## config.mk

```make
export PLATFORM = ihp-sg13g2
export DESIGN_NAME = sccb_reg_sequencer
export DESIGN_NICKNAME = d
export VERILOG_FILES = /design/src/rtl/sccb_reg_sequencer.sv
export SDC_FILE = /design/constraint.sdc
export NUM_CORES = 1
export LEC_CHECK = 0
export BUFFER_PORTS_ARGS = -buffer_cell sg13g2_buf_2
export CAP_MARGIN = 40
export CORE_ASPECT_RATIO = 0.6
export CORE_MARGIN = 35
export CORE_UTILIZATION = 30
export DETAILED_ROUTE_END_ITERATION = 8
export GPL_TIMING_DRIVEN = 0
export HOLD_SLACK_MARGIN = 0.06
export PLACE_DENSITY_LB_ADDON = 0.05
export SYNTH_ARGS = -nofsm -noshare
export SYNTH_HDL_FRONTEND = slang
export SYNTH_SLANG_ARGS = --single-unit
```

## constraint.sdc

```tcl
create_clock -name sys_clk -period 2.9 [get_ports sys_clk]
set_input_delay 0.435 -clock sys_clk [delete_from_list [all_inputs] [get_ports sys_clk]]
set_output_delay 0.435 -clock sys_clk [all_outputs]
set_load 0.02 [all_outputs]
```

## src/rtl/sccb_reg_sequencer.sv

```systemverilog
// Register-level sequencer above sccb_controller: expands one register write/read
// request into the START/WRITE/READ/STOP command stream and returns the result.
module sccb_reg_sequencer #(
    parameter logic [7:0] DEV_ID     = 8'h42,
    parameter int         GAP_CYCLES = 16,
    parameter int         BUSY_TO    = 15
) (
    input  logic       sys_clk,
    input  logic       rst,
    input  logic       req_valid,
    output logic       req_ready,
    input  logic       req_write,
    input  logic [7:0] req_addr,
    input  logic [7:0] req_wdata,
    output logic       rsp_valid,
    output logic [7:0] rsp_rdata,
    output logic       rsp_err,
    output logic       sccb_flag,
    output logic [3:0] sccb_cmd,
    output logic [7:0] sccb_dat,
    input  logic       sccb_busy,
    input  logic [7:0] sccb_out_dat,
    input  logic       sccb_out_flag
);

    typedef enum logic [2:0] {
        S_IDLE, S_ISSUE, S_WAIT_HI, S_WAIT_LO, S_NEXT, S_GAP, S_DONE
    } state_t;

    localparam logic [3:0] CMD_IDLE  = 4'b0000;
    localparam logic [3:0] CMD_START = 4'b0001;
    localparam logic [3:0] CMD_WRITE = 4'b0010;
    localparam logic [3:0] CMD_READ  = 4'b0011;
    localparam logic [3:0] CMD_STOP  = 4'b0110;

    // Read program: step 3 is the mid-program STOP, step 4 is the gap, step 7 the READ.
    localparam logic [3:0] RD_MID_STOP  = 4'd3;
    localparam logic [3:0] RD_RESTART   = 4'd5;
    localparam logic [3:0] RD_READ_STEP = 4'd7;

    localparam logic [7:0]  TO_LAST  = 8'(BUSY_TO - 1);
    localparam logic [15:0] GAP_LOAD = 16'(GAP_CYCLES - 1);

    state_t      state_q, state_d;
    logic [3:0]  step_q, step_d;
    logic        write_q, write_d;
    logic [7:0]  addr_q, addr_d;
    logic [7:0]  wdata_q, wdata_d;
    logic        err_q, err_d;
    logic [7:0]  rdata_q, rdata_d;
    logic        captured_q, captured_d;
    logic [7:0]  wait_cnt_q, wait_cnt_d;
    logic [15:0] gap_cnt_q, gap_cnt_d;
    logic [3:0]  cmd_q, cmd_d;
    logic [7:0]  dat_q, dat_d;
    logic        ready_q, ready_d;

    function automatic logic [11:0] step_word(input logic wr, input logic [3:0] step,
                                              input logic [7:0] addr, input logic [7:0] wdata);
        logic [11:0] w;
        w = {CMD_STOP, 8'h00};
        if (wr) begin
            case (step)
                4'd0:    w = {CMD_START, 8'h00};
                4'd1:    w = {CMD_WRITE, DEV_ID};
                4'd2:    w = {CMD_WRITE, addr};
                4'd3:    w = {CMD_WRITE, wdata};
                default: w = {CMD_STOP, 8'h00};
            endcase
        end else begin
            case (step)
                4'd0:    w = {CMD_START, 8'h00};
                4'd1:    w = {CMD_WRITE, DEV_ID};
                4'd2:    w = {CMD_WRITE, addr};
                4'd5:    w = {CMD_START, 8'h00};
                4'd6:    w = {CMD_WRITE, DEV_ID | 8'h01};
                4'd7:    w = {CMD_READ, 8'h00};
                default: w = {CMD_STOP, 8'h00};
            endcase
        end
        return w;
    endfunction

    always_ff @(posedge sys_clk or negedge rst) begin
        if (!rst) begin
            state_q    <= S_IDLE;
            step_q     <= 4'd0;
            write_q    <= 1'b0;
            addr_q     <= 8'h00;
            wdata_q    <= 8'h00;
            err_q      <= 1'b0;
            rdata_q    <= 8'h00;
            captured_q <= 1'b0;
            wait_cnt_q <= 8'h00;
            gap_cnt_q  <= 16'h0000;
            cmd_q      <= CMD_IDLE;
            dat_q      <= 8'h00;
            ready_q    <= 1'b0;
        end else begin
            state_q    <= state_d;
            step_q     <= step_d;
            write_q    <= write_d;
            addr_q     <= addr_d;
            wdata_q    <= wdata_d;
            err_q      <= err_d;
            rdata_q    <= rdata_d;
            captured_q <= captured_d;
            wait_cnt_q <= wait_cnt_d;
            gap_cnt_q  <= gap_cnt_d;
            cmd_q      <= cmd_d;
            dat_q      <= dat_d;
            ready_q    <= ready_d;
        end
    end

    always_comb begin
        state_d    = state_q;
        step_d     = step_q;
        write_d    = write_q;
        addr_d     = addr_q;
        wdata_d    = wdata_q;
        err_d      = err_q;
        rdata_d    = rdata_q;
        captured_d = captured_q;
        wait_cnt_d = wait_cnt_q;
        gap_cnt_d  = gap_cnt_q;
        cmd_d      = cmd_q;
        dat_d      = dat_q;

        case (state_q)
            S_IDLE: begin
                if (req_valid && ready_q) begin
                    write_d    = req_write;
                    addr_d     = req_addr;
                    wdata_d    = req_wdata;
                    step_d     = 4'd0;
                    err_d      = 1'b0;
                    rdata_d    = 8'h00;
                    captured_d = 1'b0;
                    state_d    = S_ISSUE;
                end
            end
            S_ISSUE: begin
                wait_cnt_d = 8'h00;
                state_d    = S_WAIT_HI;
            end
            S_WAIT_HI: begin
                if (sccb_busy) begin
                    state_d = S_WAIT_LO;
                end else if (wait_cnt_q == TO_LAST) begin
                    err_d   = 1'b1;
                    state_d = S_NEXT;
                end else begin
                    wait_cnt_d = wait_cnt_q + 8'd1;
                end
            end
            S_WAIT_LO: begin
                if (!sccb_busy) begin
                    state_d = S_NEXT;
                end
            end
            S_NEXT: begin
                if (cmd_q == CMD_STOP) begin
                    gap_cnt_d = GAP_LOAD;
                    state_d   = S_GAP;
                end else begin
                    step_d  = step_q + 4'd1;
                    state_d = S_ISSUE;
                end
            end
            S_GAP: begin
                if (gap_cnt_q == 16'h0000) begin
                    if (!write_q && step_q == RD_MID_STOP) begin
                        step_d  = RD_RESTART;
                        state_d = S_ISSUE;
                    end else begin
                        state_d = S_DONE;
                    end
                end else begin
                    gap_cnt_d = gap_cnt_q - 16'd1;
                end
            end
            S_DONE: begin
                err_d   = 1'b0;
                state_d = S_IDLE;
            end
            default: state_d = S_IDLE;
        endcase

        // Only the first data pulse of the READ step is kept.
        if (!write_q && step_q == RD_READ_STEP && !captured_q && sccb_out_flag &&
            (state_q inside {S_ISSUE, S_WAIT_HI, S_WAIT_LO, S_NEXT})) begin
            rdata_d    = sccb_out_dat;
            captured_d = 1'b1;
        end

        if (state_d == S_ISSUE) begin
            {cmd_d, dat_d} = step_word(write_d, step_d, addr_d, wdata_d);
        end

        ready_d = (state_d == S_IDLE);
    end

    assign req_ready = ready_q;
    assign sccb_flag = (state_q == S_ISSUE);
    assign sccb_cmd  = cmd_q;
    assign sccb_dat  = dat_q;
    assign rsp_valid = (state_q == S_DONE);
    assign rsp_err   = (state_q == S_DONE) && err_q;
    assign rsp_rdata = rdata_q;

endmodule

```

==> impl_metrics.json, run 1 <==
{
  "maxCapViolations": 0,
  "p_sw_mw": 1.10,
  "p_comb_share_pct": 24.6,
  "num_tap_cells": 0,
  "power.internal_mw": 3.03,
  "synth_seq_area_share_pct": 52.8,
  "setup_tns_ns": 0,
  "yosysTopAreaCell": "dfrbpq_1",
  "drv_fanout": 1,
  "crit_path_end_kind": "flop",
  "avgRoutedWirePerCell_um": 31.4,
  "power_density_nw_per_um2": 522,
  "startpoint_type": "flop",
  "setup_viol_count_final": 0,
  "crit_path_max_incr_delay_ns": 0.28,
  "first_iter_violations": 104,
  "core_area_um2": 20800,
  "slew_headroom_pct": 84.1,
  "antenna_cells": 0,
  "slowest_stage": "nand3b_1",
  "routed-via-count": 2984,
  "switching_share_pct": 26.6,
  "io_pins": 54,
  "grt_max_degree": 17,
  "ant_nets": 0,
  "final_core_util_pct": 38.1,
  "syn_to_final_growth_pct": 21.9,
  "syn_area_um2": 6500,
  "postCtsSetupBuffers": 0,
  "grt_first_pass_wirelength_um": 22700,
  "drive_gt1_share_pct": 19.0,
  "via_per_inst": 6.17,
  "layout.cells.non_filler": 484,
  "avgSynthCellArea_um2": 16.9,
  "fin_crit_sh_pct": 69.3,
  "route.metal3.wl_um": 8230,
  "fmax_ghz": 0.498,
  "syn_nets": 415,
  "ys_ff_latch": 70,
  "drt-metal2-wl_um": 6910,
  "dieArea_um2": 47900,
  "cp_max_fo": 8,
  "htree_levels": 4,
  "clock_sinks": 70,
  "layout.nets": 506,
  "grt_pass1_vias": 3249,
  "drc": 0,
  "rsz0062_at_grt": "no",
  "hp-class": "reg -> reg",
  "cts_resized": 0,
  "drv_slew": 0,
  "regArea_um2": 3430,
  "power_leakage_nw": 849,
  "ir_drop_uv": 4630,
  "fill_cells": 1320,
  "synth_top_area_share_pct": 52.8,
  "highest_layer": "Metal4",
  "status": "finished with violations",
  "synth.distinct_cells": 37,
  "gp_congestion": 0.492,
  "cts-root-buf": "buf_8",
  "timing.critical_path.required_ns": 3.07,
  "synth_common_cells": "70 x dfrbpq_1, 56 x o21ai_1, 30 x nand2_1",
  "dp_cells": 457,
  "clk_path_buf_depth": 2,
  "cp_common_cell": "buf_1",
  "syn_inst": 385,
  "wl_um": 15200,
  "synth.area.top_cells": "dfrbpq_1 53%, o21ai_1 7.8%, mux2_1 5.0%, nand2_1 3.3%, nand3_1 3.1%",
  "hold_violations": 0,
  "numCtsBuffers": 17,
  "ctsHoldBuffers": 0,
  "multi_input_area_um2": 2750,
  "power_frac_seq_pct": 46.5,
  "grt_usage_pct": 4.27,
  "start_util_pct": 31.3,
  "pwr-share-clk_pct": 28.9,
  "skew_ns": 0.00729,
  "hpwl_um": 11900,
  "synth_most_common_cell": "dfrbpq_1",
  "io_buffers": 52,
  "fin_crit_ns": 2.01,
  "die_y_um": 184,
  "cp_cell_sequence": "nand3b_1 > nor2_1 > buf_2 > buf_1 > buf_1 > buf_1 > mux2_1 > a22oi_1 > o21ai_1",
  "drtPass1Iterations": 4,
  "power_mw": 4.13,
  "tightest_slew_ns": 0.398,
  "wl_metal4_um": 36,
  "core.rowCount": 29,
  "overflow": 0,
  "clk_latency_ns": 0.30,
  "cts_tree": "done",
  "clkSlewWorstSetupHoldPaths_ns": 0.03,
  "violations": "fanout limit",
  "die_w_um": 260,
  "yosysWarningCount": 1,
  "antenna_found_initial": 0,
  "worstSetupPathType": "reg -> reg",
  "arrival_ns": 2.18,
  "ys_dominant_reg_cell": "dfrbpq_1"
}
[worst max-delay path: cells and delay by family, from the launching register on]
kind,cells,cell delay [ns]
DFF,1,0.22
AOI/OAI and AO/OA,2,0.16
muxes,1,0.23
and+or+nand+nor,2,0.47
buffers and inverters,4,0.81
[cell usage in the layout (no fill, tap or decap), types with 7 or more instances in the layout]
cell      count
inv_1        36
dfrbpq_1     70
buf_16       16
nand3_1      22
a22oi_1      15
buf_2        60
mux2_1       18
a21oi_1      16
nand2b_1     10
nor3_1        9
o21ai_1      56
and2_1        7
nor2_1       26
nand2_1      30
buf_1        27
nor2b_1      13
[cell type report]
class,instances,area share (%)
repair buffers,72,7.79
plain buffers,17,2.04
clock buffers,17,9.46
flip-flops and latches,70,43.3
clock inverters,10,0.687
inverters,27,1.88
tie cells,1,0.0916
multi-input cells,270,34.8
[registers in the layout (all words and copies together) (netlist names), 3 cells and up]
register    flops
gap_cnt_q      16
sccb_dat        8
state_q         3
addr_q          8
wait_cnt_q      8
step_q          4
rsp_rdata       8
sccb_cmd        3
wdata_q         8
[stage by stage]
stage / worst slack [ns] / area (um^2) / hold slack (ns)
floorplan: 1.37 / 6500 / 0.247
global placement: 0.800 / 6970 / 0.259
detailed placement: 0.580 / 7120 / 0.263
CTS: 0.822 / 7920 / 0.272
global route: 0.657 / 7920 / 0.290
finish: 0.892 / 7920 / 0.275
[routing by layer]
| metal | GRT usage [%] | vias up |
|---|---|---|
| Metal1 | - | 1594 |
| Metal4 | 0 | 0 |
| Metal3 | 8.52 | 8 |
| Metal2 | 8.53 | 1382 |
| Metal5 | 0 | - |
[cell families (layout without fill, tap and decap cells)]
family	count (synthesis)	in the layout	share of synthesized area (%)
muxes	19	19	5.33
and+or+nand+nor	151	151	21.7
other	1	1	0.112
buffers and inverters	44	143	4.77
xor gates and xnor gates	2	2	0.447
DFF	70	70	52.8
AOI/OAI and AO/OA	98	98	14.8
[power groups by stage]
| stage | clock network [mW] | registers [mW] | logic (mW) |
|---|---|---|---|
| after detailed placement | 0 | 1.93 | 1.02 |
| after global placement | 0 | 1.93 | 1.00 |
| after floorplan | 0 | 1.93 | 0.668 |
| final | 1.19 | 1.92 | 1.02 |
| after CTS | 1.21 | 1.92 | 1.03 |
| after global routing | 1.25 | 1.95 | 1.14 |
[path summary, 6_finish.rpt]
kind,startpoint,to,slack (ns),depth (start not counted)
min reg2reg,gap_cnt_q[15],gap_cnt_q[15],0.27,2
max reg2reg,state_q[2],sccb_dat[7],0.89,9
max,state_q[2],sccb_dat[7],0.89,9
min,gap_cnt_q[15],gap_cnt_q[15],0.27,2
min in group asynchronous,rst,wdata_q[2],0.52,2
max in group asynchronous,rst,gap_cnt_q[13],2.03,3
No activity file was read; power rests on OpenSTA's default activity.
==> run 2: changes to the inputs <==
- ABC_AREA: not set -> 1
- clock period: 2.9 -> 1.6 ns (I/O delays scaled with it)
==> impl_metrics.json, run 2 <==
{
  "status": "finished with violations",
  "violations": "fanout limit, setup timing",
  "io_buffers": 52,
  "layout.cells.most_common_list": "68 x dfrbpq_1, 60 x buf_2, 57 x inv_1",
  "pre_cts_ws_ns": -1.09,
  "drv_slew": 0,
  "htree_levels": 4,
  "ys_dominant_reg_cell": "dfrbpq_1",
  "overflow": 0,
  "die_w_um": 256,
  "antenna_found_initial": 0,
  "cts_tree": "done",
  "cp_cell_sequence": "nor2_2 > nand3_1 > nor3_2 > nand3_1 > nor3_2 > nand3_1 > nor3_2 > nand3_1 > nand2_2 > nand3_1 > nand2b_2 > nor2_2 > buf_8 > buf_16 > nand3b_1 > o21ai_1",
  "grt_max_degree": 17,
  "grt_usage_pct": 4.22,
  "maxCapViolations": 0,
  "tightest_slew_ns": 0.330,
  "final_common_cell": "dfrbpq_1",
  "drtPass1Iterations": 4,
  "ys_ff_latch": 70,
  "fin_area_um2": 8380,
  "arrival_ns": 2.21,
  "worstSetupPathType": "reg -> reg",
  "fin_ws_ns": -0.447,
  "grt_pass1_vias": 3306,
  "synth_top_area_share_pct": 55.2,
  "placed_cell_area_um2": 6870,
  "syn_nets": 425,
  "wl_metal4_um": 38,
  "slew_headroom_pct": 86.8,
  "drt-metal2-wl_um": 6710,
  "ir_drop_uv": 10100,
  "drc": 0,
  "final_core_util_pct": 42.6,
  "via_per_inst": 5.55,
  "timing.critical_path.required_ns": 1.76,
  "synth_most_common_cell": "dfrbpq_1",
  "syn_area_um2": 6220,
  "hold_violations": 0,
  "regMostFlops": "gap_cnt_q",
  "rsz0062_at_grt": "yes",
  "crit_path_end_kind": "flop",
  "hp-class": "in -> reg",
  "num_tap_cells": 0,
  "skew_ns": 0.00405,
  "wl_um": 14600,
  "antenna_cells": 0,
  "core_area_um2": 19700,
  "clk_latency_ns": 0.29,
  "slowest_stage": "dfrbpq_2",
  "synth_seq_area_share_pct": 55.2,
  "cp_max_fo": 5,
  "fin_crit_sh_pct": 128,
  "cts-root-buf": "buf_8",
  "cp_common_cell": "nand3_1",
  "die_y_um": 182,
  "largest_reg_flops": 16,
  "yosysWarningCount": 1,
  "syn_to_final_growth_pct": 34.8,
  "gp_congestion": 0.518,
  "drive_gt1_share_pct": 25.7,
  "first_iter_violations": 72,
  "startpoint_type": "flop",
  "layout.nets": 561,
  "drv_fanout": 1,
  "crit_family": "simple AND/OR/NAND/NOR gates",
  "power_density_nw_per_um2": 885,
  "avgSynthCellArea_um2": 15.7,
  "reg2reg_slack_ns": -0.45,
  "fin_crit_ns": 2.05,
  "fmax_ghz": 0.489,
  "route.metal3.wl_um": 7900,
  "clkSlewWorstSetupHoldPaths_ns": 0.03,
  "grt_first_pass_wirelength_um": 21900,
  "syn_inst": 395,
  "dieArea_um2": 46400,
  "setup_viol_count_final": 29,
  "hpwl_um": 11000,
  "clock_sinks": 70,
  "yosysTopAreaCell": "dfrbpq_1",
  "start_util_pct": 31.6,
  "crit_buf_inv": 2,
  "power_leakage_nw": 757,
  "io_pins": 54,
  "synth.distinct_cells": 28,
  "ant_nets": 0,
  "synth.area.top_cells": "dfrbpq_1 55%, nand2_1 7.6%, o21ai_1 6.3%, nor2_1 5.0%, inv_1 4.8%",
  "numCtsBuffers": 17,
  "avgRoutedWirePerCell_um": 26.9,
  "synth_common_cells": "70 x dfrbpq_1, 65 x nand2_1, 55 x inv_1",
  "core.rowCount": 28,
  "routed-via-count": 3018,
  "clk_path_buf_depth": 2,
  "crit_path_max_incr_delay_ns": 0.18
}
run 2: cell count changes after synthesis, moves of 5 or more:
cell / delta
a22oi_1: -13
and2_1: -5
buf_2: -8
inv_1: +29
nand2_1: +35
nand3_1: +7
nor2_1: +17
nor2b_1: -8
o21ai_1: -13
or2_1: -6
run 2: tightest hold or removal path: stages:
cell and delay [ns]:
buf_2 0.06, inv_1 0.03, o21ai_1 0.06
run 2: final cells by class:
class | count | area, um^2
sequential | 70 | 3430
tie | 1 | 7.26
inverter | 56 | 336
clock buffer | 22 | 786
multi-input combinational | 262 | 2550
timing repair buffer | 117 | 1140
buffer | 6 | 76.2
clock inverter | 10 | 54.4
fill | 1226 | 11300
run 2: worst paths after layout:
kind | to | depth (start not counted) | from
worst max-delay path | sccb_cmd[2] | 16 | gap_cnt_q[1]
worst min-delay path | rsp_rdata[1] | 3 | sccb_out_dat[1]
worst max register to register | sccb_cmd[2] | 16 | gap_cnt_q[1]
worst min register to register | sccb_dat[5] | 2 | sccb_dat[5]
max in group asynchronous | step_q[0] | 5 | rst
min in group asynchronous | rsp_rdata[6] | 2 | rst
run 2: cells by family (layout without fill, tap and decap cells):
group	Yosys count	in the layout	share of synthesized area [%]
other cells	1	1	0.117
flops	70	70	55.2
buf+inv	62	211	5.89
mux	16	16	4.67
compound gates	68	68	10.2
simple gates	175	175	23.3
xor+xnor	3	3	0.700
run 2: per-layer routing:
metal / vias up / share of wire (%) / track usage (%)
Metal2: 1364 / 46 / 8.63
Metal1: 1638 / - / -
Metal3: 16 / 54 / 8.26
Metal5: - / 0 / 0
Metal4: 0 / 0.26 / 0
run 2: per-stage QoR:
step / instances / power [mW] / setup TNS, ns / hold slack, ns
6_report: 544 / 7.42 / -8.69 / 0.127
5_1_grt: 544 / 7.80 / -15.12 / 0.100
4_1_cts: 530 / 7.37 / -11.29 / 0.104
3_5_place_dp: 467 / 4.90 / -22.07 / 0.283
3_3_place_gp: 447 / 4.86 / -15.99 / 0.278
2_1_floorplan: 395 / 4.40 / -4.55 / 0.267
run 2: power by group:
part / internal, mW / switching [mW] / total [mW]
combinational: 0.807 / 1.03 / 1.83
clock: 1.55 / 0.658 / 2.21
sequential: 3.19 / 0.190 / 3.38
run 2: what timing repair did:
action | 4_1_cts | 5_1_grt
pin swaps | 18 | 19
cloned | 0 | 0
hold buffers | 0 | 0
gates resized for setup | 35 | 39
setup buffers | 34 | 21
setup endpoints to repair | 41 | 45
==> run 3: changes to the inputs <==
- TNS_END_PERCENT: not set -> 20
==> impl_metrics.json, run 3 (synthesis gave the netlist of run 2 again) <==
{
  "status": "finished with violations",
  "violations": "fanout limit, setup timing",
  "placed_cell_area_um2": 6830,
  "r2r-start": "gap_cnt_q[0]",
  "ir_drop_uv": 11000,
  "setup.worst_path.start": "gap_cnt_q[0]",
  "clk_latency_ns": 0.30,
  "timing.critical_path.required_ns": 1.76,
  "wl_metal4_um": 120,
  "endpoint": "sccb_cmd[2]",
  "avgRoutedWirePerCell_um": 26.7,
  "hold_violations": 0,
  "whs_path_depth": 3,
  "antenna_cells": 0,
  "maxCapViolations": 0,
  "power_density_nw_per_um2": 904,
  "arrival_ns": 2.36,
  "num_tap_cells": 0,
  "drv_fanout": 1,
  "clock_sinks": 70,
  "start_util_pct": 31.6,
  "fin_crit_sh_pct": 138,
  "final_core_util_pct": 42.8,
  "ctsHoldBuffers": 0,
  "whs_ns": 0.122,
  "fmax_ghz": 0.455,
  "fin_ws_ns": -0.600,
  "drive_gt1_share_pct": 23.9,
  "clkSlewWorstSetupHoldPaths_ns": 0.03,
  "via_per_inst": 5.51,
  "gp_congestion": 0.497,
  "core_area_um2": 19700,
  "cts_tree": "done",
  "r2r_end": "sccb_cmd[2]",
  "first_iter_violations": 137,
  "startpoint_type": "flop",
  "route.metal3.wl_um": 7610,
  "largest_reg_flops": 16,
  "power_leakage_nw": 754,
  "hpwl_um": 11000,
  "antenna_found_initial": 0,
  "ant_nets": 0,
  "syn_to_final_growth_pct": 35.4,
  "grt_max_degree": 17,
  "tightest_slew_ns": 0.349,
  "r2r_cells": 16,
  "regArea_um2": 3430,
  "core.rowCount": 28,
  "grt_usage_pct": 4.43,
  "clk_path_buf_depth": 2,
  "reg2reg_slack_ns": -0.60,
  "hp-class": "in -> reg",
  "routed-via-count": 3090,
  "regMostFlops": "gap_cnt_q",
  "setup_viol_count_final": 31,
  "dieArea_um2": 46400,
  "fin_area_um2": 8420,
  "multi_input_area_um2": 2530,
  "drv_slew": 0,
  "worstSetupPathType": "reg -> reg",
  "io_pins": 54,
  "wl_um": 15000,
  "rsz0062_at_grt": "yes",
  "overflow": 0,
  "io_buffers": 52,
  "htree_levels": 4,
  "die_w_um": 256,
  "numCtsBuffers": 17,
  "fin_crit_ns": 2.20,
  "grt_pass1_vias": 3519,
  "layout.nets": 578,
  "skew_ns": 0.00481,
  "grt_first_pass_wirelength_um": 23200,
  "drc": 0,
  "fill_cells": 1227,
  "drt-metal2-wl_um": 7260,
  "crit_path_end_kind": "flop",
  "final_common_cell": "buf_1",
  "slew_headroom_pct": 86.1,
  "die_y_um": 182,
  "highest_layer": "Metal4",
  "cts-root-buf": "buf_8",
  "cp_max_fo": 4,
  "layout.cells.most_common_list": "73 x buf_1, 69 x dfrbpq_1, 62 x buf_2",
  "drtPass1Iterations": 4
}
-- run 3: where the power goes --
part / internal (mW) / switching, mW
combinational: 0.931 / 1.10
sequential: 3.18 / 0.188
clock: 1.55 / 0.654
total: 5.66 / 1.94
-- run 3: worst min-delay path by stage --
stage / start / slack [ns] / end
5_1_grt: sccb_out_dat[7] / 0.11 / rsp_rdata[7]
4_1_cts: sccb_out_dat[3] / 0.1 / rsp_rdata[3]
6_report: sccb_out_dat[1] / 0.12 / rsp_rdata[1]
3_3_place_gp: rsp_rdata[6] / 0.28 / rsp_rdata[6]
2_1_floorplan: err_q / 0.27 / err_q
3_5_place_dp: rsp_rdata[5] / 0.28 / rsp_rdata[5]
-- run 3: metal layers --
layer / global-route usage (%) / vias to the layer above
Metal5: 0 / -
Metal1: - / 1663
Metal2: 9.61 / 1394
Metal4: 0.109 / 0
Metal3: 8.11 / 33
-- run 3: critical path: stages, from the launching register on --
cell	delay, ns
dfrbpq_2	0.18
nor2_2	0.06
nand3_1	0.13
nor3_2	0.13
nand3_1	0.16
nor3_2	0.11
nand3_1	0.16
nor3_2	0.16
nand3_1	0.15
nand2_2	0.07
nand3_1	0.09
nand2b_2	0.14
nor2_2	0.14
buf_8	0.11
buf_16	0.07
nand3b_1	0.08
o21ai_1	0.11
-- run 3: through the flow --
| stage | TNS, ns | setup WS [ns] | power [mW] | std cells |
|---|---|---|---|---|
| finish | -11.08 | -0.600 | 7.61 | 561 |
| detailed placement | -24.66 | -1.08 | 4.89 | 466 |
| global route | -15.71 | -0.763 | 8.01 | 561 |
| global placement | -19.99 | -0.841 | 4.85 | 447 |
| floorplan | -5.85 | -0.372 | 4.38 | 395 |
| CTS | -12.73 | -0.611 | 7.65 | 574 |
-- run 3: area by class of cell --
type,instances,share of cell area [%]
inverters,56,3.79
multi-input cells,262,30.0
clock inverters,10,0.646
plain buffers,6,0.905
flip-flops and latches,70,40.7
clock buffers,22,9.33
tie cells,1,0.0862
repair buffers,134,14.5
-- run 3: what timing repair did --
action	in CTS	in global routing
pin swaps	15	17
gates resized for setup	47	20
setup buffers	78	14
setup endpoints to repair	41	45
